The PDK used here is ASAP7 with modified .lib files: the timing, capacitance and power values were changed, while the .lef, .gds and wire RC files are unchanged. All results below are for the modified .lib, and differ from what the original PDK gives.

===== src/rtl/reg_file_pkg.sv =====
// Shared CPU datapath definitions: word/address widths and register-address type.
// Consumed by the register file and by decode/issue logic.
package reg_file_pkg;

    localparam int WIDTH_DEF  = 16;
    localparam int ADDR_W_DEF = 4;
    localparam int DEPTH_DEF  = 1 << ADDR_W_DEF;
    localparam int REG_ZERO   = 0;

    typedef logic [ADDR_W_DEF-1:0] reg_addr_t;
    typedef logic [WIDTH_DEF-1:0]  word_t;

    function automatic logic is_zero_reg(input logic [ADDR_W_DEF-1:0] addr);
        return addr == ADDR_W_DEF'(REG_ZERO);
    endfunction

endpackage


===== src/rtl/reg_file_rport.sv =====
// One register-file read port: storage mux, write-through bypass, zero register, busy qualify.
// Latency: combinational; backpressure: none.
module reg_file_rport
    import reg_file_pkg::*;
#(
    parameter int WIDTH    = WIDTH_DEF,
    parameter int ADDR_W   = ADDR_W_DEF,
    parameter int ZERO_REG = 1,
    parameter int BYPASS   = 1
) (
    input  logic                                rst,
    input  logic [ADDR_W-1:0]                   addr,
    input  logic [(2**ADDR_W)-1:0][WIDTH-1:0]   regs,
    input  logic [(2**ADDR_W)-1:0]              busy,
    input  logic                                we,
    input  logic [ADDR_W-1:0]                   waddr,
    input  logic [WIDTH-1:0]                    wdata,
    output logic [WIDTH-1:0]                    data,
    output logic                                rbusy
);

    logic hit_zero;
    logic hit_bypass;

    assign hit_zero   = (ZERO_REG != 0) && (addr == ADDR_W'(REG_ZERO));
    assign hit_bypass = (BYPASS != 0) && we && (waddr == addr);

    always_comb begin
        data  = regs[addr];
        rbusy = busy[addr];
        // A value arriving this cycle satisfies the consumer, so it is not a hazard.
        if (hit_bypass) begin
            data  = wdata;
            rbusy = 1'b0;
        end
        if (hit_zero || rst) begin
            data  = '0;
            rbusy = 1'b0;
        end
    end

endmodule


===== src/rtl/reg_file.sv =====
// General-purpose register file: 1 sync write port, 2 comb read ports, busy scoreboard.
// Latency: write 1 cycle to storage, reads combinational; backpressure: none.
module reg_file
    import reg_file_pkg::*;
#(
    parameter int WIDTH    = WIDTH_DEF,
    parameter int ADDR_W   = ADDR_W_DEF,
    parameter int ZERO_REG = 1,
    parameter int BYPASS   = 1
) (
    input  logic                     clk,
    input  logic                     rst,
    input  logic                     we,
    input  logic [ADDR_W-1:0]        waddr,
    input  logic [WIDTH-1:0]         wdata,
    input  logic [ADDR_W-1:0]        ra_addr,
    output logic [WIDTH-1:0]         ra_data,
    output logic                     ra_busy,
    input  logic [ADDR_W-1:0]        rb_addr,
    output logic [WIDTH-1:0]         rb_data,
    output logic                     rb_busy,
    input  logic                     claim,
    input  logic [ADDR_W-1:0]        claim_addr,
    output logic [(2**ADDR_W)-1:0]   busy
);

    localparam int DEPTH = 2**ADDR_W;

    logic [DEPTH-1:0][WIDTH-1:0] regs;
    logic [DEPTH-1:0]            busy_q;
    logic [DEPTH-1:0]            busy_d;
    logic                        wr_en;

    assign wr_en = we && !((ZERO_REG != 0) && (waddr == ADDR_W'(REG_ZERO)));

    always_ff @(posedge clk or posedge rst) begin
        if (rst) begin
            regs <= '0;
        end else if (wr_en) begin
            regs[waddr] <= wdata;
        end
    end

    // A claim names a new producer, so it outranks the completing write to the same register.
    always_comb begin
        busy_d = busy_q;
        for (int i = 0; i < DEPTH; i++) begin
            if (claim && (claim_addr == ADDR_W'(i))) begin
                busy_d[i] = 1'b1;
            end else if (we && (waddr == ADDR_W'(i))) begin
                busy_d[i] = 1'b0;
            end
        end
        if (ZERO_REG != 0) begin
            busy_d[REG_ZERO] = 1'b0;
        end
    end

    always_ff @(posedge clk or posedge rst) begin
        if (rst) begin
            busy_q <= '0;
        end else begin
            busy_q <= busy_d;
        end
    end

    assign busy = busy_q;

    reg_file_rport #(
        .WIDTH(WIDTH), .ADDR_W(ADDR_W), .ZERO_REG(ZERO_REG), .BYPASS(BYPASS)
    ) u_rport_a (
        .rst(rst), .addr(ra_addr), .regs(regs), .busy(busy_q),
        .we(we), .waddr(waddr), .wdata(wdata),
        .data(ra_data), .rbusy(ra_busy)
    );

    reg_file_rport #(
        .WIDTH(WIDTH), .ADDR_W(ADDR_W), .ZERO_REG(ZERO_REG), .BYPASS(BYPASS)
    ) u_rport_b (
        .rst(rst), .addr(rb_addr), .regs(regs), .busy(busy_q),
        .we(we), .waddr(waddr), .wdata(wdata),
        .data(rb_data), .rbusy(rb_busy)
    );

endmodule


===== config.mk =====
export PLATFORM = asap7
export DESIGN_NAME = reg_file
export DESIGN_NICKNAME = d
export VERILOG_FILES = /design/src/rtl/reg_file_pkg.sv /design/src/rtl/reg_file_rport.sv /design/src/rtl/reg_file.sv
export SDC_FILE = /design/constraint.sdc
export NUM_CORES = 1
export LEC_CHECK = 0
export BUFFER_PORTS_ARGS = -buffer_cell BUFx2_ASAP7_75t_R
export CAP_MARGIN = 30
export CORE_ASPECT_RATIO = 1.2
export CORE_MARGIN = 1
export CORE_UTILIZATION = 50
export CORNER = TC
export DETAILED_ROUTE_END_ITERATION = 6
export PLACE_DENSITY = 0.69
export SKIP_CTS_REPAIR_TIMING = 1
export SLEW_MARGIN = 15
export SYNTH_ARGS = -nofsm -noshare
export SYNTH_HDL_FRONTEND = slang
export SYNTH_SLANG_ARGS = --single-unit
export TC_NLDM_LIB_FILES = /design/modified/asap7sc7p5t_AO_RVT_TT_nldm_211120.lib /design/modified/asap7sc7p5t_INVBUF_RVT_TT_nldm_220122.lib /design/modified/asap7sc7p5t_OA_RVT_TT_nldm_211120.lib /design/modified/asap7sc7p5t_SIMPLE_RVT_TT_nldm_211120.lib /design/modified/asap7sc7p5t_SEQ_RVT_TT_nldm_220123.lib

===== constraint.sdc =====
# times in ps, capacitances in fF
create_clock -name clk -period 2930 [get_ports clk]
set_input_delay 146.5 -clock clk [delete_from_list [all_inputs] [get_ports clk]]
set_output_delay 146.5 -clock clk [all_outputs]
set_load 1 [all_outputs]

===== asap7_excerpts/config.mk =====
# Some lines of asap7/config.mk
# The design's config.mk overrides what is set with ?=.
export DONT_USE_CELLS          = *x1p*_ASAP7* *xp*_ASAP7*
export DONT_USE_CELLS          += SDF* ICG*
export IO_PLACER_H             ?= M4
export IO_PLACER_V             ?= M5
export MIN_ROUTING_LAYER       ?= M2
export MIN_CLK_ROUTING_LAYER   ?= M4
export MAX_ROUTING_LAYER       ?= M7

===== asap7_excerpts/tech.lef =====
# Some lines of asap7/lef/asap7_tech_1x_201209.lef
LAYER M1
  TYPE ROUTING ;
  DIRECTION VERTICAL ;
  PITCH 0.036 ;
  WIDTH 0.018 ;
END M1
LAYER M2
  TYPE ROUTING ;
  DIRECTION HORIZONTAL ;
  WIDTH 0.018 ;
  PITCH 0.045 0.036 ;
END M2
LAYER M3
  TYPE ROUTING ;
  DIRECTION VERTICAL ;
  PITCH 0.036 ;
  WIDTH 0.018 ;
END M3
LAYER M4
  TYPE ROUTING ;
  DIRECTION HORIZONTAL ;
  PITCH 0.048 ;
  WIDTH 0.024 ;
END M4
LAYER M5
  TYPE ROUTING ;
  DIRECTION VERTICAL ;
  PITCH 0.048 ;
  WIDTH 0.024 ;
END M5
LAYER M6
  TYPE ROUTING ;
  DIRECTION HORIZONTAL ;
  PITCH 0.064 ;
  WIDTH 0.032 ;
END M6
LAYER M7
  TYPE ROUTING ;
  DIRECTION VERTICAL ;
  PITCH 0.064 ;
  WIDTH 0.032 ;
  TYPE ROUTING ;
  DIRECTION VERTICAL ;
END M7
# Some lines of asap7/lef/asap7sc7p5t_28_R_1x_220121a.lef
SITE asap7sc7p5t
  CLASS CORE ;
  SIZE 0.054 BY 0.270 ;
END asap7sc7p5t

===== asap7_excerpts/setRC.tcl =====
# Some lines of asap7/setRC.tcl
# kohm/um and fF/um, for estimates until the routed wires are extracted.
set_layer_rc -layer M2 -resistance 4.62311E-02 -capacitance 1.84542E-01
set_layer_rc -layer M3 -resistance 3.63251E-02 -capacitance 1.53955E-01
set_layer_rc -layer M4 -resistance 2.03083E-02 -capacitance 1.89434E-01
set_layer_rc -layer M5 -resistance 1.93005E-02 -capacitance 1.71593E-01
set_layer_rc -layer M6 -resistance 1.18619E-02 -capacitance 1.76146E-01
set_layer_rc -layer M7 -resistance 1.25311E-02 -capacitance 1.47030E-01
set_wire_rc -signal -resistance 3.23151E-02 -capacitance 1.73323E-01
set_wire_rc -clock -resistance 5.13971E-02 -capacitance 1.44549E-01

===== asap7_excerpts/modified/cells.lib =====
/* modified .lib (not the original values) */
/* An excerpt, not the whole library; the values are the modified ones that the flow read. It holds,
   for a selection of cell families, the type with the most total area after synthesis (run 1). Some
   cells of the worst setup path after layout (run 1) are included. Delay tables are given for some
   arcs of that path, cut to the rows and columns near its slews and loads. Of an arc's conditions,
   only those that set its delay on the path are kept. Further tables are examples, with their first
   few index points only. Units and nominal conditions, the same in each file, are given once. Other
   cells, attributes and tables are omitted. */
/* /design/modified/asap7sc7p5t_AO_RVT_TT_nldm_211120.lib (modified) */
library (asap7sc7p5t_AO_RVT_TT_nldm_211120) {
  delay_model : table_lookup;
  capacitive_load_unit (1,ff);
  leakage_power_unit : "1pW";
  time_unit : "1ps";
  voltage_unit : "1V";
  nom_voltage : 0.7;
  lu_table_template (delay_template_7x7_x1) {
    variable_1 : input_net_transition;
    variable_2 : total_output_net_capacitance;
  }
  cell (AO21x1_ASAP7_75t_R) {
    area : 0.08748;
    leakage_power () {
      value : 171.08;
    }
    pin (Y) {
      direction : output;
      function : "(A1 * A2) + (B)";
    }
    pin (A1) {
      direction : input;
      capacitance : 0.578266;
      rise_capacitance : 0.578266;
      fall_capacitance : 0.569378;
    }
    pin (A2) {
      direction : input;
      capacitance : 0.592821;
      rise_capacitance : 0.592821;
      fall_capacitance : 0.592394;
    }
    pin (B) {
      direction : input;
      capacitance : 0.593566;
      rise_capacitance : 0.58709;
      fall_capacitance : 0.593566;
    }
  }
  cell (AOI22x1_ASAP7_75t_R) {
    area : 0.1458;
    pin (Y) {
      direction : output;
      function : "(!A1 * !B1) + (!A1 * !B2) + (!A2 * !B1) + (!A2 * !B2)";
      timing () {
        related_pin : "A1";
        timing_sense : negative_unate;
        timing_type : combinational;
        when : "(A2 * !B1 * B2)";
        cell_rise (delay_template_7x7_x1) {
          index_1 ("80, 160, 320");
          index_2 ("0.72, 1.44");
          values ( \
            "46.9704, 54.8544", \
            "62.4922, 73.18", \
            "84.651, 98.0911" \
          );
        }
      }
    }
    pin (A1) {
      direction : input;
      capacitance : 1.1141;
      rise_capacitance : 1.1141;
      fall_capacitance : 1.09584;
    }
    pin (A2) {
      direction : input;
      capacitance : 1.25369;
      rise_capacitance : 1.25363;
      fall_capacitance : 1.25369;
    }
    pin (B1) {
      direction : input;
      capacitance : 1.01655;
      rise_capacitance : 1.01655;
      fall_capacitance : 1.01557;
    }
    pin (B2) {
      direction : input;
      capacitance : 1.1662;
      rise_capacitance : 1.15163;
      fall_capacitance : 1.1662;
    }
  }
}
/* /design/modified/asap7sc7p5t_INVBUF_RVT_TT_nldm_220122.lib (modified) */
library (asap7sc7p5t_INVBUF_RVT_TT_nldm_211120) {
  lu_table_template (delay_template_7x7_x1) {
    variable_1 : input_net_transition;
    variable_2 : total_output_net_capacitance;
  }
  cell (BUFx2_ASAP7_75t_R) {
    area : 0.0729;
    leakage_power () {
      value : 163.711;
    }
    pin (Y) {
      direction : output;
      function : "A";
    }
    pin (A) {
      direction : input;
      capacitance : 0.518251;
      rise_capacitance : 0.518251;
      fall_capacitance : 0.518203;
    }
  }
  cell (BUFx6f_ASAP7_75t_R) {
    area : 0.1458;
    pin (Y) {
      direction : output;
      function : "A";
      timing () {
        related_pin : "A";
        timing_sense : positive_unate;
        timing_type : combinational;
        cell_rise (delay_template_7x7_x1) {
          index_1 ("10, 20, 40");
          index_2 ("46.08, 92.16");
          values ( \
            "64.7315, 107.637", \
            "69.1604, 111.984", \
            "76.3577, 119.267" \
          );
        }
      }
    }
    pin (A) {
      direction : input;
      capacitance : 1.16678;
      rise_capacitance : 1.16564;
      fall_capacitance : 1.16678;
    }
  }
  cell (INVx1_ASAP7_75t_R) {
    area : 0.04374;
    leakage_power () {
      value : 84.9236;
    }
    pin (Y) {
      direction : output;
      function : "!A";
    }
    pin (A) {
      direction : input;
      capacitance : 0.719116;
      rise_capacitance : 0.719116;
      fall_capacitance : 0.718791;
    }
  }
  cell (INVx2_ASAP7_75t_R) {
    area : 0.05832;
    pin (Y) {
      direction : output;
      function : "!A";
      timing () {
        related_pin : "A";
        timing_sense : negative_unate;
        timing_type : combinational;
        cell_fall (delay_template_7x7_x1) {
          index_1 ("40, 80, 160, 320");
          index_2 ("5.76, 11.52");
          values ( \
            "43.3744, 62.2259", \
            "58.4265, 83.7183", \
            "77.7005, 112.389", \
            "103.079, 151.336" \
          );
        }
      }
    }
    pin (A) {
      direction : input;
      capacitance : 1.38366;
      rise_capacitance : 1.38366;
      fall_capacitance : 1.38227;
    }
  }
}
/* /design/modified/asap7sc7p5t_OA_RVT_TT_nldm_211120.lib (modified) */
library (asap7sc7p5t_OA_RVT_TT_nldm_211120) {
  lu_table_template (delay_template_7x7_x1) {
    variable_1 : input_net_transition;
    variable_2 : total_output_net_capacitance;
  }
  power_lut_template (power_template_7x7_x1) {
    variable_1 : input_transition_time;
    variable_2 : total_output_net_capacitance;
  }
  cell (OA21x2_ASAP7_75t_R) {
    area : 0.10206;
    leakage_power () {
      value : 373.426;
    }
    pin (Y) {
      direction : output;
      function : "(A1 * B) + (A2 * B)";
      internal_power () {
        related_pin : "B";
        when : "(!A1 * A2)";
        rise_power (power_template_7x7_x1) {
          index_1 ("5, 10");
          index_2 ("1.44, 2.88");
          values ( \
            "0.205958, 0.215911", \
            "0.201568, 0.21122" \
          );
        }
      }
    }
    pin (A1) {
      direction : input;
      capacitance : 0.449294;
      rise_capacitance : 0.443187;
      fall_capacitance : 0.449294;
    }
    pin (A2) {
      direction : input;
      capacitance : 0.473762;
      rise_capacitance : 0.472978;
      fall_capacitance : 0.473762;
    }
    pin (B) {
      direction : input;
      capacitance : 0.46385;
      rise_capacitance : 0.46385;
      fall_capacitance : 0.45774;
    }
  }
  cell (OA31x2_ASAP7_75t_R) {
    area : 0.2187;
    pin (Y) {
      direction : output;
      function : "(A1 * B1) + (A2 * B1) + (A3 * B1)";
      timing () {
        related_pin : "A2";
        timing_sense : positive_unate;
        timing_type : combinational;
        cell_rise (delay_template_7x7_x1) {
          index_1 ("10, 20, 40, 80");
          index_2 ("1.44, 2.88, 5.76");
          values ( \
            "42.463, 48.5939, 58.9191", \
            "47.2451, 53.344, 63.6742", \
            "56.7855, 62.8714, 73.2189", \
            "71.2764, 77.5825, 88.1088" \
          );
        }
      }
    }
    pin (A1) {
      direction : input;
      capacitance : 0.714222;
      rise_capacitance : 0.701106;
      fall_capacitance : 0.714222;
    }
    pin (A2) {
      direction : input;
      capacitance : 0.717917;
      rise_capacitance : 0.706114;
      fall_capacitance : 0.717917;
    }
    pin (A3) {
      direction : input;
      capacitance : 0.861548;
      rise_capacitance : 0.861548;
      fall_capacitance : 0.860358;
    }
    pin (B1) {
      direction : input;
      capacitance : 0.406458;
      rise_capacitance : 0.406458;
      fall_capacitance : 0.40018;
    }
  }
}
/* /design/modified/asap7sc7p5t_SIMPLE_RVT_TT_nldm_211120.lib (modified) */
library (asap7sc7p5t_SIMPLE_RVT_TT_nldm_211120) {
  lu_table_template (delay_template_7x7_x1) {
    variable_1 : input_net_transition;
    variable_2 : total_output_net_capacitance;
  }
  power_lut_template (power_template_7x7_x1) {
    variable_1 : input_transition_time;
    variable_2 : total_output_net_capacitance;
  }
  cell (AND2x2_ASAP7_75t_R) {
    area : 0.08748;
    leakage_power () {
      value : 208.203;
    }
    pin (Y) {
      direction : output;
      function : "(A * B)";
    }
    pin (A) {
      direction : input;
      capacitance : 0.425327;
      rise_capacitance : 0.425327;
      fall_capacitance : 0.413691;
    }
    pin (B) {
      direction : input;
      capacitance : 0.463163;
      rise_capacitance : 0.462902;
      fall_capacitance : 0.463163;
    }
  }
  cell (AND3x1_ASAP7_75t_R) {
    area : 0.08748;
    pin (Y) {
      direction : output;
      function : "(A * B * C)";
      timing () {
        related_pin : "C";
        timing_sense : positive_unate;
        timing_type : combinational;
        cell_rise (delay_template_7x7_x1) {
          index_1 ("40, 80");
          index_2 ("0.72, 1.44");
          values ( \
            "57.0073, 64.5407", \
            "65.7629, 73.4544" \
          );
        }
      }
    }
    pin (A) {
      direction : input;
      capacitance : 0.518984;
      rise_capacitance : 0.51841;
      fall_capacitance : 0.518984;
    }
    pin (B) {
      direction : input;
      capacitance : 0.486653;
      rise_capacitance : 0.486653;
      fall_capacitance : 0.476169;
    }
    pin (C) {
      direction : input;
      capacitance : 0.486015;
      rise_capacitance : 0.486015;
      fall_capacitance : 0.474564;
    }
  }
  cell (NAND2x1_ASAP7_75t_R) {
    area : 0.08748;
    leakage_power () {
      value : 133.204;
    }
    pin (Y) {
      direction : output;
      function : "(!A) + (!B)";
      timing () {
        related_pin : "A";
        timing_sense : negative_unate;
        timing_type : combinational;
        cell_rise (delay_template_7x7_x1) {
          index_1 ("5, 10, 20");
          index_2 ("0.72, 1.44");
          values ( \
            "19.3014, 24.8148", \
            "22.492, 28.1864", \
            "29.2963, 34.8834" \
          );
        }
      }
      internal_power () {
        related_pin : "B";
        rise_power (power_template_7x7_x1) {
          index_1 ("5, 10");
          index_2 ("0.72, 1.44");
          values ( \
            "0.209407, 0.217737", \
            "0.201168, 0.207695" \
          );
        }
      }
    }
    pin (A) {
      direction : input;
      capacitance : 0.772343;
      rise_capacitance : 0.772343;
      fall_capacitance : 0.744097;
    }
    pin (B) {
      direction : input;
      capacitance : 0.772458;
      rise_capacitance : 0.771298;
      fall_capacitance : 0.772458;
    }
  }
  cell (NOR3x2_ASAP7_75t_R) {
    area : 0.2916;
    leakage_power () {
      value : 211.73;
    }
    pin (Y) {
      direction : output;
      function : "(!A * !B * !C)";
      timing () {
        related_pin : "A";
        timing_sense : negative_unate;
        timing_type : combinational;
        cell_rise (delay_template_7x7_x1) {
          index_1 ("5, 10, 20");
          index_2 ("1.44, 2.88, 5.76");
          values ( \
            "18.5057, 24.4501, 35.9243", \
            "21.1479, 27.0609, 38.8232", \
            "26.1478, 32.9425, 44.5149" \
          );
        }
      }
    }
    pin (A) {
      direction : input;
      capacitance : 2.95576;
      rise_capacitance : 2.95576;
      fall_capacitance : 2.94706;
    }
    pin (B) {
      direction : input;
      capacitance : 2.8906;
      rise_capacitance : 2.77746;
      fall_capacitance : 2.8906;
    }
    pin (C) {
      direction : input;
      capacitance : 2.66653;
      rise_capacitance : 2.541;
      fall_capacitance : 2.66653;
    }
  }
  cell (OR3x1_ASAP7_75t_R) {
    area : 0.08748;
    leakage_power () {
      value : 203.5;
    }
    pin (Y) {
      direction : output;
      function : "(A) + (B) + (C)";
      timing () {
        related_pin : "A";
        timing_sense : positive_unate;
        timing_type : combinational;
        cell_rise (delay_template_7x7_x1) {
          index_1 ("5, 10, 20");
          index_2 ("0.72, 1.44, 2.88");
          values ( \
            "14.3691, 17.6742, 23.9552", \
            "16.1788, 19.4777, 25.7686", \
            "19.2838, 22.5907, 28.8885" \
          );
        }
      }
    }
    pin (A) {
      direction : input;
      capacitance : 0.550103;
      rise_capacitance : 0.550103;
      fall_capacitance : 0.548153;
    }
    pin (B) {
      direction : input;
      capacitance : 0.514348;
      rise_capacitance : 0.503821;
      fall_capacitance : 0.514348;
    }
    pin (C) {
      direction : input;
      capacitance : 0.514614;
      rise_capacitance : 0.503105;
      fall_capacitance : 0.514614;
    }
  }
  cell (TIEHIx1_ASAP7_75t_R) {
    area : 0.04374;
    leakage_power () {
      value : 1.48185;
    }
    pin (H) {
      direction : output;
      function : "1";
    }
  }
  cell (XOR2x2_ASAP7_75t_R) {
    area : 0.16038;
    leakage_power () {
      value : 361.335;
    }
    pin (Y) {
      direction : output;
      function : "(A * !B) + (!A * B)";
      timing () {
        related_pin : "A";
        timing_sense : positive_unate;
        timing_type : combinational;
        when : "!B";
        cell_rise (delay_template_7x7_x1) {
          index_1 ("5, 10, 20");
          index_2 ("1.44, 2.88, 5.76");
          values ( \
            "39.4194, 46.1048, 57.5624", \
            "41.4837, 48.1645, 59.6219", \
            "45.3114, 51.961, 63.3785" \
          );
        }
      }
    }
    pin (A) {
      direction : input;
      capacitance : 0.73667;
      rise_capacitance : 0.671318;
      fall_capacitance : 0.73667;
    }
    pin (B) {
      direction : input;
      capacitance : 0.777625;
      rise_capacitance : 0.777625;
      fall_capacitance : 0.77147;
    }
  }
}
/* /design/modified/asap7sc7p5t_SEQ_RVT_TT_nldm_220123.lib (modified) */
library (asap7sc7p5t_SEQ_RVT_TT_nldm_220123) {
  lu_table_template (delay_template_7x7) {
    variable_1 : input_net_transition;
    variable_2 : total_output_net_capacitance;
  }
  power_lut_template (passive_power_template_7x1) {
    variable_1 : input_transition_time;
  }
  cell (DFFASRHQNx1_ASAP7_75t_R) {
    area : 0.37908;
    leakage_power () {
      value : 369.35;
    }
    pin (QN) {
      direction : output;
      function : "IQN";
      timing () {
        related_pin : "CLK";
        timing_sense : non_unate;
        timing_type : rising_edge;
        cell_rise (delay_template_7x7) {
          index_1 ("5, 10");
          index_2 ("0.72, 1.44");
          values ( \
            "99.4948, 109.557", \
            "102.841, 112.899" \
          );
        }
      }
    }
    pin (CLK) {
      direction : input;
      capacitance : 0.481415;
      rise_capacitance : 0.481415;
      fall_capacitance : 0.47954;
      internal_power () {
        when : "(!D * !RESETN * !SETN * !QN)";
        rise_power (passive_power_template_7x1) {
          index_1 ("5, 10");
          values ( \
            "0.360469, 0.356546" \
          );
        }
      }
    }
    pin (D) {
      direction : input;
      capacitance : 0.584146;
      rise_capacitance : 0.584146;
      fall_capacitance : 0.581105;
    }
    pin (RESETN) {
      direction : input;
      capacitance : 0.769382;
      rise_capacitance : 0.769382;
      fall_capacitance : 0.766817;
    }
    pin (SETN) {
      direction : input;
      capacitance : 1.12263;
      rise_capacitance : 1.12033;
      fall_capacitance : 1.12263;
    }
    ff (IQN,IQNN) {
      clear : "!SETN";
      clocked_on : "CLK";
      next_state : "!D";
      preset : "!RESETN";
    }
  }
}

The following results are with the modified .lib, not the original.
* After elaboration in Yosys (flattened, before gate mapping) *
Index checks and enable logic that the tools add are counted.
W data, S select, Z words.

operators by class
  reductions and logical operators = 55
  order comparisons = 4
  muxes and demuxes = 49
  equal/unequal tests = 32

operator list
  operator              number
  $bwmux W256           1
  $bmux W16 S4          2
  $mux W16              7
  $demux W16 S4         1
  $eq A4 B4 Y1 const B  16
  $mux W1               36
  $logic_and A1 B1 Y1   34
  $eq A4 B3 Y1 const B  8
  $reduce_bool A2 Y1    15
  $eq A4 B2 Y1 const B  4
  $lt A4 B5 Y1 const B  3
  $logic_not A4 Y1      3
  $bmux W1 S4           2
  $eq A4 B1 Y1 const B  2
  $eq A4 B4 Y1          2
  $ge A4 B1 Y1 const B  1
  $logic_or A1 B1 Y1    2
  $logic_not A1 Y1      1

word-level totals
  input port bits = 36
  output and inout bits = 50
  word-level logic and storage cells = 171
  register bits = 271

* Longest topological paths before layout *
Gate-level depths: netlist (run 1).

  word-level depth = 5
  gate-level depth with buffers = 8
  gate-level depth less buffers = 5

* Hierarchy *
From an unflattened synthesis (run 1), not the netlist that was laid out.

second synthesis, totals
  cells, all modules = 2170
  area total of the unflattened synthesis = 266.143 µm²

modules (own cells, without submodules)
  module                       cells an instance  instances  area each (µm²)  sequential area each (µm²)
  reg_file                     1111               1          164.521          96.665
  reg_file_rport at u_rport_a  529                1          51.088           0.000
  reg_file_rport at u_rport_b  530                1          50.534           0.000

* Least setup slack after synthesis (run 1) *
OpenSTA, ideal clock, no wires.

  kind = in2out
  start = input port rst
  end = output port ra_busy
  arrival = 2128.2 ps
  data required time = 2783.5 ps
  buffers on the path = 2
  stages on the path = 5
  path slack = 655.3 ps
  cells stage by stage = INVx1 > AND2x2 > BUFx2 > OA211x2 > BUFx3

between the ends
  longest elaborated chain between the ends = 2

RTL lines
  what                RTL line              text
  start: declaration  reg_file.sv:12        input logic rst,
  $logic_or A1 B1 Y1  reg_file_rport.sv:36  if (hit_zero || rst) begin
  $mux W1             reg_file_rport.sv:36
  end: declaration    reg_file.sv:18        output logic ra_busy,

No other way between the ends.

* Worst setup path after layout (run 1) *
  start = input port rb_addr[1]
  end = output port rb_data[3]

between the ends
  longest elaborated chain between the ends = 4
  elaborated cells between the ends (all ways) = 8
  those cells by class = 1 x eq/ne; 4 x mux; 3 x reduce/logical

RTL lines
  what                                                                   RTL line                                    text
  start: declaration                                                     reg_file.sv:19                              input logic [ADDR_W-1:0] rb_addr,
  $bmux W16 S4 or $eq A4 B4 Y1 (tied branches)                           reg_file_rport.sv:29, reg_file_rport.sv:26
  $mux W16 (not written as such) or $logic_and A1 B1 Y1 (tied branches)  reg_file_rport.sv:29, reg_file_rport.sv:26
  $mux W16                                                               reg_file_rport.sv:32                        if (hit_bypass) begin
  $mux W16 *                                                             reg_file_rport.sv:36
  end: declaration                                                       reg_file.sv:20                              output logic [WIDTH-1:0] rb_data,

Every way passes the cells marked *; elsewhere a longest branch is shown, timed or not. The select of a mux whose other input is x is not followed.

* Use of the excerpt's cells after synthesis (run 1) *
instances and area
  cell type                      number  area of all instances (µm²)
  DFFASRHQNx1                    255     96.665
  OA21x2                         306     31.230
  NAND2x1                        304     26.594
  AO21x1                         185     16.184
  AND2x2                         153     13.384
  AOI22x1                        64      9.331
  BUFx2                          108     7.873
  OA31x2                         32      6.998
  INVx1                          82      3.587
  OR3x1                          28      2.449
  AND3x1                         20      1.750
  BUFx6f                         9       1.312
  XOR2x2                         7       1.123
  NOR3x2                         2       0.583
  INVx2                          4       0.233
  TIEHIx1                        1       0.044
  types not in the excerpt (18)  255     29.233
  all cells                      1815    248.574

* Worst setup path after layout (run 1), arc by arc *
Extracted parasitics: loads include the wires, and delays are computed at the effective capacitance, not at the whole load.

launch
  kind = in2out
  input arrival = 146.5 ps

arcs
  cell type  timing arc  edge in and out  wire delay to the input (ps)  input transition (ps)  fanout  load capacitance (fF)  cell delay (ps)  output arrival (ps)
  BUFx2      A to Y      rise to rise     0.0                           0.1                    1       1.34                   21.0             167.6
  BUFx6f     A to Y      rise to rise     0.1                           14.2                   70      59.79                  70.6             238.2
  INVx2      A to Y      rise to fall     17.9                          151.3                  13      8.78                   92.1             348.2
  AND2x2     A to Y      fall to fall     2.7                           119.0                  5       7.04                   118.2            469.2
  BUFx3      A to Y      fall to fall     0.3                           65.5                   21      31.49                  89.7             559.1
  AOI22x1    A1 to Y     fall to rise     4.5                           117.6                  1       0.61                   52.8             616.4
  AND3x1     C to Y      rise to rise     0.0                           58.1                   1       1.08                   64.7             681.2
  OA31x2     A2 to Y     rise to rise     0.1                           36.1                   1       2.83                   60.6             741.9
  BUFx2      A to Y      rise to rise     0.7                           36.6                   1       1.15                   36.2             778.8

at the end point
  arrival = 778.9 ps
  data required time = 2783.5 ps
  path slack = 2004.6 ps

The following results are with the modified .lib, not the original.
==> results.py, run 1 <==
metrics = {
    "outcome": {
        "outcome": "finished clean",
    },
    "pwr": {
        "p_leak_uw": 0.295,
        "power_frac_comb_pct": 31.7,
        "power_per_cell_area_mw_per_mm2": 1460,
        "ir_worst_vdd_mv": 0.530,
        "power.internal_uw": 282,
        "p_clk_share_pct": 20.2,
        "swShare_pct": 27.6,
        "sequentialPowerShare_pct": 48.1,
        "switching_power_uw": 107,
    },
    "flow_run": {
        "cap_violations": 0,
    },
    "critical_path": {
        "critPathMaxFanout": 70,
        "start_kind": "primary input",
        "cpPeakStageDelay_ps": 118,
        "cp-end-kind": "output port",
        "path_class": "in -> out",
        "cp_cell_sequence": "BUFx2, BUFx6f, INVx2, AND2x2, BUFx3, AOI22x1, AND3x1, OA31x2, BUFx2",
        "cp.buffers_inverters": 5,
        "worstPathRequired_ps": 2784,
        "arrival_ps": 779,
        "cp_slowest_cell": "AND2x2",
        "rr_worst_depth": 2,
        "crit_top_cell": "BUFx2",
        "cp.depth": 9,
        "crit_family": "buffers and inverters",
    },
    "timing": {
        "slew_violations": 0,
        "fmax_mhz": 1080,
        "setup_viol": 0,
        "skew_ps": 0,
        "rsz0062_at_grt": "false",
        "finalCriticalPeriod_ps": 925,
        "finalHoldViolations": 0,
        "worstMarginPinSlew_ps": 280,
        "max_slew_margin_pct": 12.5,
        "finalSetupTns_ps": 0,
        "min_period_over_period_pct": 31.6,
    },
    "clocking": {
        "cts.sinks": 255,
        "cts_tree": "done",
        "cts_buffers": 16,
        "clk_pin_slew_ps": 24,
        "htree_levels": 1,
        "clockBufferDepth": 3,
        "cts_root_buf": "BUFx8",
        "clk_latency_ps": 124,
    },
    "drt": {
        "wl_per_cell_um": 3.08,
        "wl_m2_mm": 2.28,
        "wl_m3_mm": 3.38,
        "wirelength_mm": 6.88,
        "drtPass1Iterations": 6,
        "vias_per_cell": 8.55,
        "vias": 19066,
        "drt_iter0_markers": 495,
        "antenna_left": 0,
        "drc": 0,
        "wl_m4_mm": 1.01,
    },
    "floorplanning": {
        "rows": 90,
        "dieArea_um2": 591,
        "die_w_um": 22.4,
        "io_pins": 86,
        "core_um2": 493,
        "die_h_um": 26.4,
        "start_util_pct": 50.4,
    },
    "worst_hold_path": {
        "hp-class": "in -> async",
    },
    "global_routing": {
        "grt_overflow_total": 0,
        "grt_max_degree": 90,
        "grt_pass1_wl_mm": 10.0,
        "track_usage_pct": 13.6,
        "grt_pass1_vias": 16478,
    },
    "logic_synthesis": {
        "ys_ff_latch": 255,
        "syn_inst": 1815,
        "synth-warning-count": 1,
        "ys_types": 34,
        "syn-cell-area_um2": 249,
        "syn_area_per_cell_um2": 0.137,
        "ys_seq_area_share_pct": 38.9,
    },
    "placement": {
        "gp_congestion": 0.595,
        "io_buffers": 84,
        "dp_hpwl_mm": 4.36,
        "place_area_um2": 260,
    },
    "layout": {
        "syn_to_final_growth_pct": 7.43,
        "diodes": 0,
        "seq_area_um2": 96.7,
        "nets": 2076,
        "multi_input_area_um2": 133,
        "fillCellCount": 2544,
        "drive_gt1_share_pct": 38.2,
        "fin_area_um2": 267,
    },
}
## area by class of cell
type	instances	share of cell area [%]
clock inverter	7	0.180
timing repair buffer	122	3.89
clock buffer	21	2.16
inverter	88	1.52
tie	256	4.19
tap	180	1.97
sequential	255	36.2
multi-input combinational	1301	49.9
## sequential cells by signal, indices dropped and copies added, names as in the netlist
signal	flops
regs	240
busy	15
## final timing paths
path	startpoint	slack (ps)	end
worst max-delay path	rb_addr[1]	2005	rb_data[3]
worst min-delay path	rst	15	regs[30]
worst max register to register	busy[7]	2645	busy[7]
worst min register to register	regs[17]	139	regs[17]
max in group asynchronous	rst	2608	regs[57]
min in group clk	claim_addr[3]	76	busy[8]
## stage by stage
| step | worst slack, ps | hold slack, ps | power, uW | util (%) | cells |
|---|---|---|---|---|---|
| 2_1_floorplan | 655 | 136 | 300 | - | 2069 |
| 3_3_place_gp | 2025 | 139 | 311 | 52.6 | 2196 |
| 3_5_place_dp | 2024 | 139 | 312 | 52.6 | 2196 |
| 4_1_cts | 2023 | 14.1 | 388 | 53.9 | 2224 |
| 5_1_grt | 1996 | 12.0 | 398 | 54.1 | 2230 |
| 6_report | 2005 | 14.7 | 389 | 54.1 | 2230 |
## synth_stat cells (all sizes together)
library cell | instances | area share [%]
AOI22 | 64 | 3.8
TIELO | 1 | 0.018
INV | 88 | 1.6
AND2 | 159 | 5.7
OA21 | 306 | 13
XOR2 | 8 | 0.52
OAI21 | 50 | 2.3
TIEHI | 1 | 0.018
NAND2 | 310 | 11
DFFASRHQN | 255 | 39
OR3 | 32 | 1.1
OA211 | 109 | 5.1
AO21 | 185 | 6.5
AO32 | 15 | 0.70
NOR2 | 4 | 0.14
OR4 | 3 | 0.12
NOR3 | 2 | 0.23
AND3 | 21 | 0.79
OA31 | 32 | 2.8
BUF | 169 | 5.9
AND5 | 1 | 0.047
## power by group through the flow
stage	clock (uW)	combinational, uW	sequential [uW]
finish	78.5	123	187
CTS	78.6	122	187
floorplan	0	108	192
global placement	0	120	191
global route	81.6	128	189
detailed placement	0	121	191
## per-layer routing
metal | GRT usage [%] | vias to the layer above | share of wire, %
M4 | 3.85 | 152 | 15
M2 | 31.8 | 10766 | 33
M3 | 28.0 | 1698 | 49
M1 | - | 6444 | -
M7 | 0 | - | 0
M5 | 2.94 | 6 | 2.9
M6 | 0 | 0 | 0.12
## layout by cell type, fill, tap and decap left out, types with 2 or more instances in the layout
cell	instances
OR3x2	4
NAND2x2	6
DFFASRHQNx1	255
OA31x2	32
OR4x1	3
INVx2	7
XOR2x2	7
OA21x2	306
AND3x1	20
TIEHIx1	255
NAND2x1	304
BUFx4	2
BUFx4f	2
AO21x1	185
BUFx3	30
BUFx6f	7
NOR2x1	4
BUFx16f	16
BUFx2	82
AOI22x1	64
NOR3x2	2
AO32x1	15
AND2x2	153
OA211x2	109
INVx3	3
AND2x4	6
INVx4	2
OAI21x1	50
INVx1	81
OR3x1	28
INVx5	2
BUFx8	3
## cell families after synthesis
kind of cell              synth area share [%]
DFF                                       38.9
buffers and inverters                     7.48
and+or+nand+nor                           19.3
AOI/OAI and AO/OA                         33.8
other                                   0.0352
xor gates and xnor gates                 0.522
(Power assumes the default switching activity.)
==> inputs of run 2 (changes only) <==
Settings changed: PLACE_DENSITY 0.69 to 0.72.
Clock period 2930 ps to 837 ps, I/O delays scaled along.
The following results are with the modified .lib, not the original.
==> results.py, run 2 (synthesis gave the netlist of run 1 again) <==
metrics = {
    "outcome": {
        "outcome": "finished clean",
    },
    "layout": {
        "final_util_pct": 54.5,
        "nets": 2104,
        "drive_gt1_share_pct": 39.0,
        "regMostFlops": "regs",
        "mostFrequentLayoutCell": "OA21x2",
        "syn_to_final_growth_pct": 8.23,
        "fillCellCount": 2505,
        "layout_common_cells": "OA21x2, NAND2x1, DFFASRHQNx1, TIEHIx1, AO21x1",
        "largest_register_ffs": 240,
        "diodes": 0,
    },
    "floorplanning": {
        "die_h_um": 26.4,
        "start_util_pct": 50.4,
        "rows": 90,
        "io_pins": 86,
        "die_w_um": 22.4,
        "dieArea_um2": 591,
        "core_um2": 493,
    },
    "critical_path": {
        "arrival_ps": 587,
        "critPathMaxFanout": 71,
        "rrSetupSlack_ps": 540,
        "cp-end-kind": "output port",
        "start_kind": "primary input",
        "r2r-start": "busy[15]",
        "worstPathRequired_ps": 795,
        "r2r-end": "busy[15]",
        "path_class": "in -> out",
        "rr_worst_depth": 3,
    },
    "pwr": {
        "p_leak_uw": 0.297,
        "ir_worst_vdd_mv": 2.46,
        "power_per_cell_area_mw_per_mm2": 5080,
    },
    "clocking": {
        "htree_levels": 1,
        "clk_latency_ps": 127,
        "clockBufferDepth": 3,
        "cts_tree": "done",
        "cts_buffers": 16,
        "clk_pin_slew_ps": 25,
        "cts.sinks": 255,
        "cts_root_buf": "BUFx8",
    },
    "timing": {
        "setup_viol": 0,
        "max_slew_margin_pct": 13.5,
        "finalSetupTns_ps": 0,
        "fmax_mhz": 1590,
        "skew_ps": 0,
        "slew_violations": 0,
        "finalHoldViolations": 0,
        "worstMarginPinSlew_ps": 277,
        "finalCriticalPeriod_ps": 629,
        "min_period_over_period_pct": 75.1,
        "rsz0062_at_grt": "false",
    },
    "drt": {
        "wl_m4_mm": 1.10,
        "wl_m2_mm": 2.20,
        "antenna_left": 0,
        "drc": 0,
        "wl_m3_mm": 3.48,
        "vias": 18958,
        "drt_iter0_markers": 491,
        "wl_per_cell_um": 3.08,
        "vias_per_cell": 8.40,
        "wirelength_mm": 6.95,
        "drtPass1Iterations": 5,
    },
    "worst_hold_path": {
        "holdPathStages": 4,
        "min-delay-start": "claim_addr[0]",
        "hp-class": "in -> reg",
        "holdPathEnd": "busy[4]",
    },
    "global_routing": {
        "grt_max_degree": 99,
        "track_usage_pct": 13.7,
        "grt_overflow_total": 0,
        "grt_pass1_vias": 16362,
        "grt_pass1_wl_mm": 10.1,
    },
    "flow_run": {
        "cap_violations": 0,
    },
    "placement": {
        "io_buffers": 84,
        "gp_congestion": 0.598,
        "dp_hpwl_mm": 4.39,
    },
}
run 2: changes by cell type in the layout (fill, tap and decap cells not counted), sizes merged:
cell / delta
BUF: +30
INV: -5
CKINVDC: +1
run 2: per-layer routing:
metal,global-route usage [%],vias up,share of wire (%)
M1,-,6499,-
M2,30.9,10732,32
M3,28.6,1595,50
M4,4.93,120,16
M5,2.22,8,2.1
M6,0,4,0.16
M7,0.170,-,0.13
run 2: cell type report:
| cell class | instances | area [um^2] | share of cell area [%] |
|---|---|---|---|
| Multi-Input combinational cell | 1301 | 133 | 49.5 |
| Sequential cell | 255 | 96.7 | 35.9 |
| Timing Repair Buffer | 150 | 12.1 | 4.49 |
| Tie cell | 256 | 11.2 | 4.16 |
| Clock buffer | 23 | 5.90 | 2.19 |
| Tap cell | 180 | 5.25 | 1.95 |
| Inverter | 88 | 4.20 | 1.56 |
| Clock inverter | 3 | 0.496 | 0.184 |
run 2: critical path, stage by stage:
cell	delay, ps
BUFx4	81
BUFx6f	94
AND2x2	91
AO21x1	46
AOI22x1	28
AND3x1	68
OA31x2	56
BUFx2	33
run 2: report_power, final:
group	switching [uW]	internal [uW]	leakage, uW	total (uW)
clock	136	140	0.0114	276
combinational	175	259	0.223	434
sequential	66.3	590	0.0624	656
total	377	988	0.297	1370
run 2: through the flow:
stage | hold slack (ps) | setup WS (ps) | power (uW) | area (um^2) | instances
detailed placement | 75.5 | 230 | 1090 | 261 | 2204
global placement | 75.1 | 235 | 1090 | 260 | 2202
global route | -0.921 | 204 | 1390 | 269 | 2256
floorplan | 55.6 | 76.4 | 1040 | 260 | 2069
finish | 1.84 | 208 | 1370 | 269 | 2256
CTS | -66.4 | 221 | 1360 | 267 | 2230
run 2: worst max-delay path by stage:
| stage | from | end | slack, ps |
|---|---|---|---|
| 3_5_place_dp | waddr[2] | regs[182] | 230 |
| 4_1_cts | regs[254] | rb_data[14] | 221 |
| 2_1_floorplan | rst | ra_busy | 76 |
| 6_report | rb_addr[0] | rb_data[8] | 208 |
| 5_1_grt | ra_addr[0] | ra_data[7] | 204 |
| 3_3_place_gp | ra_addr[0] | ra_data[11] | 235 |
==> inputs of run 3 (changes only) <==
Settings changed: ABC_AREA set to 1, PLACE_DENSITY 0.72 to 0.69.
Clock period 837 ps to 616 ps, I/O delays scaled along.
The following results are with the modified .lib, not the original.
==> results.py, run 3 <==
metrics = {
    "outcome": {
        "outcome": "finished clean",
    },
    "logic_synthesis": {
        "syn-cell-area_um2": 270,
        "syn_inst": 2080,
        "synth_top_area_share_pct": 35.8,
        "ys_types": 28,
        "ys_ff_latch": 255,
        "synth-warning-count": 1,
        "async_reset_ff_share_pct": 100,
        "syn_area_per_cell_um2": 0.130,
        "synth_most_common_cell": "OAI21x1",
        "ys_seq_area_share_pct": 35.8,
        "yosys.area.top_type": "DFFASRHQNx1",
        "ys_top_cells_by_count": "OAI21x1, NAND2x1, AOI21x1",
        "synth_area_leaders": "DFFASRHQNx1, OAI21x1, AOI21x1",
        "synthFlopType": "DFFASRHQNx1",
    },
    "drt": {
        "vias": 20815,
        "wirelength_mm": 7.54,
        "wl_per_cell_um": 2.95,
        "drt_iter0_markers": 363,
        "antenna_left": 0,
        "drtPass1Iterations": 4,
        "drc": 0,
        "vias_per_cell": 8.14,
    },
    "layout": {
        "syn_to_final_growth_pct": 9.63,
        "nets": 2395,
        "mostFrequentLayoutCell": "OAI21x1",
        "largest_register_ffs": 240,
        "drive_gt1_share_pct": 20.5,
        "regMostFlops": "regs",
        "layout_common_cells": "OAI21x1, NAND2x1, AOI21x1",
        "diodes": 0,
        "fillCellCount": 2873,
    },
    "critical_path": {
        "worstPathRequired_ps": 585,
        "start_kind": "register",
        "cp_cell_sequence": "INVx1, OAI21x1, OAI21x1, NAND2x1, NAND2x1, OAI21x1, NOR2x1, BUFx2",
        "path_class": "reg -> out",
        "critPathMaxFanout": 3,
        "crit_top_cell": "OAI21x1",
        "cp-end-kind": "output port",
        "cpPeakStageDelay_ps": 134,
        "cp_slowest_cell": "DFFASRHQNx1",
        "crit_family": "flip-flops",
        "arrival_ps": 548,
        "cp.buffers_inverters": 2,
    },
    "floorplanning": {
        "start_util_pct": 50.8,
        "io_pins": 86,
        "die_h_um": 27.5,
        "die_w_um": 23.2,
        "rows": 93,
        "dieArea_um2": 637,
        "core_um2": 532,
    },
    "global_routing": {
        "grt_pass1_vias": 17837,
        "grt_max_degree": 82,
        "grt_overflow_total": 0,
        "track_usage_pct": 13.8,
        "grt_pass1_wl_mm": 10.9,
    },
    "timing": {
        "setup_viol": 0,
        "rsz0062_at_grt": "false",
        "skew_ps": 0,
        "finalHoldViolations": 0,
        "slew_violations": 0,
        "worstMarginPinSlew_ps": 271,
        "finalCriticalPeriod_ps": 579,
        "hold_slack_ps": 3.31,
        "max_slew_margin_pct": 15.3,
        "finalSetupTns_ps": 0,
        "min_period_over_period_pct": 94.0,
        "fmax_mhz": 1730,
    },
    "placement": {
        "dp_hpwl_mm": 4.91,
        "io_buffers": 84,
        "gp_congestion": 0.602,
    },
    "clocking": {
        "cts_buffers": 17,
        "cts_root_buf": "BUFx8",
        "cts.sinks": 255,
        "htree_levels": 1,
        "clk_latency_ps": 127,
        "clockBufferDepth": 3,
        "clk_pin_slew_ps": 25,
        "cts_tree": "done",
    },
    "pwr": {
        "power_per_cell_area_mw_per_mm2": 6320,
        "p_leak_uw": 0.300,
        "ir_worst_vdd_mv": 3.06,
    },
    "flow_run": {
        "cap_violations": 0,
    },
    "worst_hold_path": {
        "hp-class": "in -> reg",
    },
}
## run 3: cell count changes in the layout (fill, tap and decap cells not counted), sizes merged, moves of 49 or more
cell / delta
AOI22: -64
AOI21: +300
OA21: -82
OAI21: +270
INV: +106
OR3: +78
BUF: +49
AND2: -159
OA211: -109
AO21: -183
NOR2: +137
## run 3: cells by family (layout without fill, tap and decap cells)
family / after synthesis / count (layout) / synth area share, %
buffers and inverters: 383 / 419 / 8.99
AOI/OAI and AO/OA: 857 / 857 / 35.8
other: 2 / 256 / 0.0324
and+or+nand+nor: 577 / 577 / 19.0
xor gates and xnor gates: 6 / 6 / 0.389
DFF: 255 / 255 / 35.8
## run 3: routing by layer
metal	GRT usage (%)	share of wire, %	wire [um]	up-vias
M7	0	0.053	4	-
M6	0	0.053	4	4
M5	3.15	3.1	231	6
M4	2.65	12	926	154
M3	29.7	52	3920	1594
M2	31.9	33	2450	11909
M1	-	-	-	7148
## run 3: cell type report
cell class / count / area, um^2 / area share (%)
clock buffer: 24 / 6.02 / 2.03
clock inverter: 6 / 0.656 / 0.222
inverter: 191 / 9.17 / 3.10
multi-input combinational: 1440 / 149 / 50.3
sequential: 255 / 96.7 / 32.7
tap: 186 / 5.42 / 1.83
tie: 256 / 11.2 / 3.78
timing repair buffer: 198 / 17.9 / 6.05
## run 3: worst paths after layout
check | from | depth (start not counted) | slack (ps) | to
worst min-delay path | wdata[0] | 3 | 3 | regs[80]
worst max-delay path | busy[3] | 8 | 37 | ra_busy
worst max register to register | regs[17] | 2 | 320 | regs[17]
min in group asynchronous | rst | 5 | 22 | regs[136]
max in group asynchronous | rst | 6 | 357 | regs[163]
worst min register to register | regs[175] | 1 | 110 | regs[175]
## run 3: per-stage QoR
stage	cells	worst slack [ps]	util [%]	power [uW]	cell area, um^2
final	2556	36.9	55.7	1870	296
after global routing	2556	5.34	55.7	1920	296
after CTS	2502	13.8	54.9	1860	292
after detailed placement	2472	101	53.7	1490	285
after global placement	2472	107	53.7	1480	285
after floorplan	2334	17.7	-	1410	281
## run 3: power by group
part | switching [uW] | internal (uW) | total, uW
Combinational | 289 | 284 | 573
Sequential | 112 | 800 | 913
Clock | 189 | 194 | 384
## run 3: worst min-delay path, cell delays in order
cell,delay [ps]
BUFx2,24
BUFx2,53
OA21x2,53
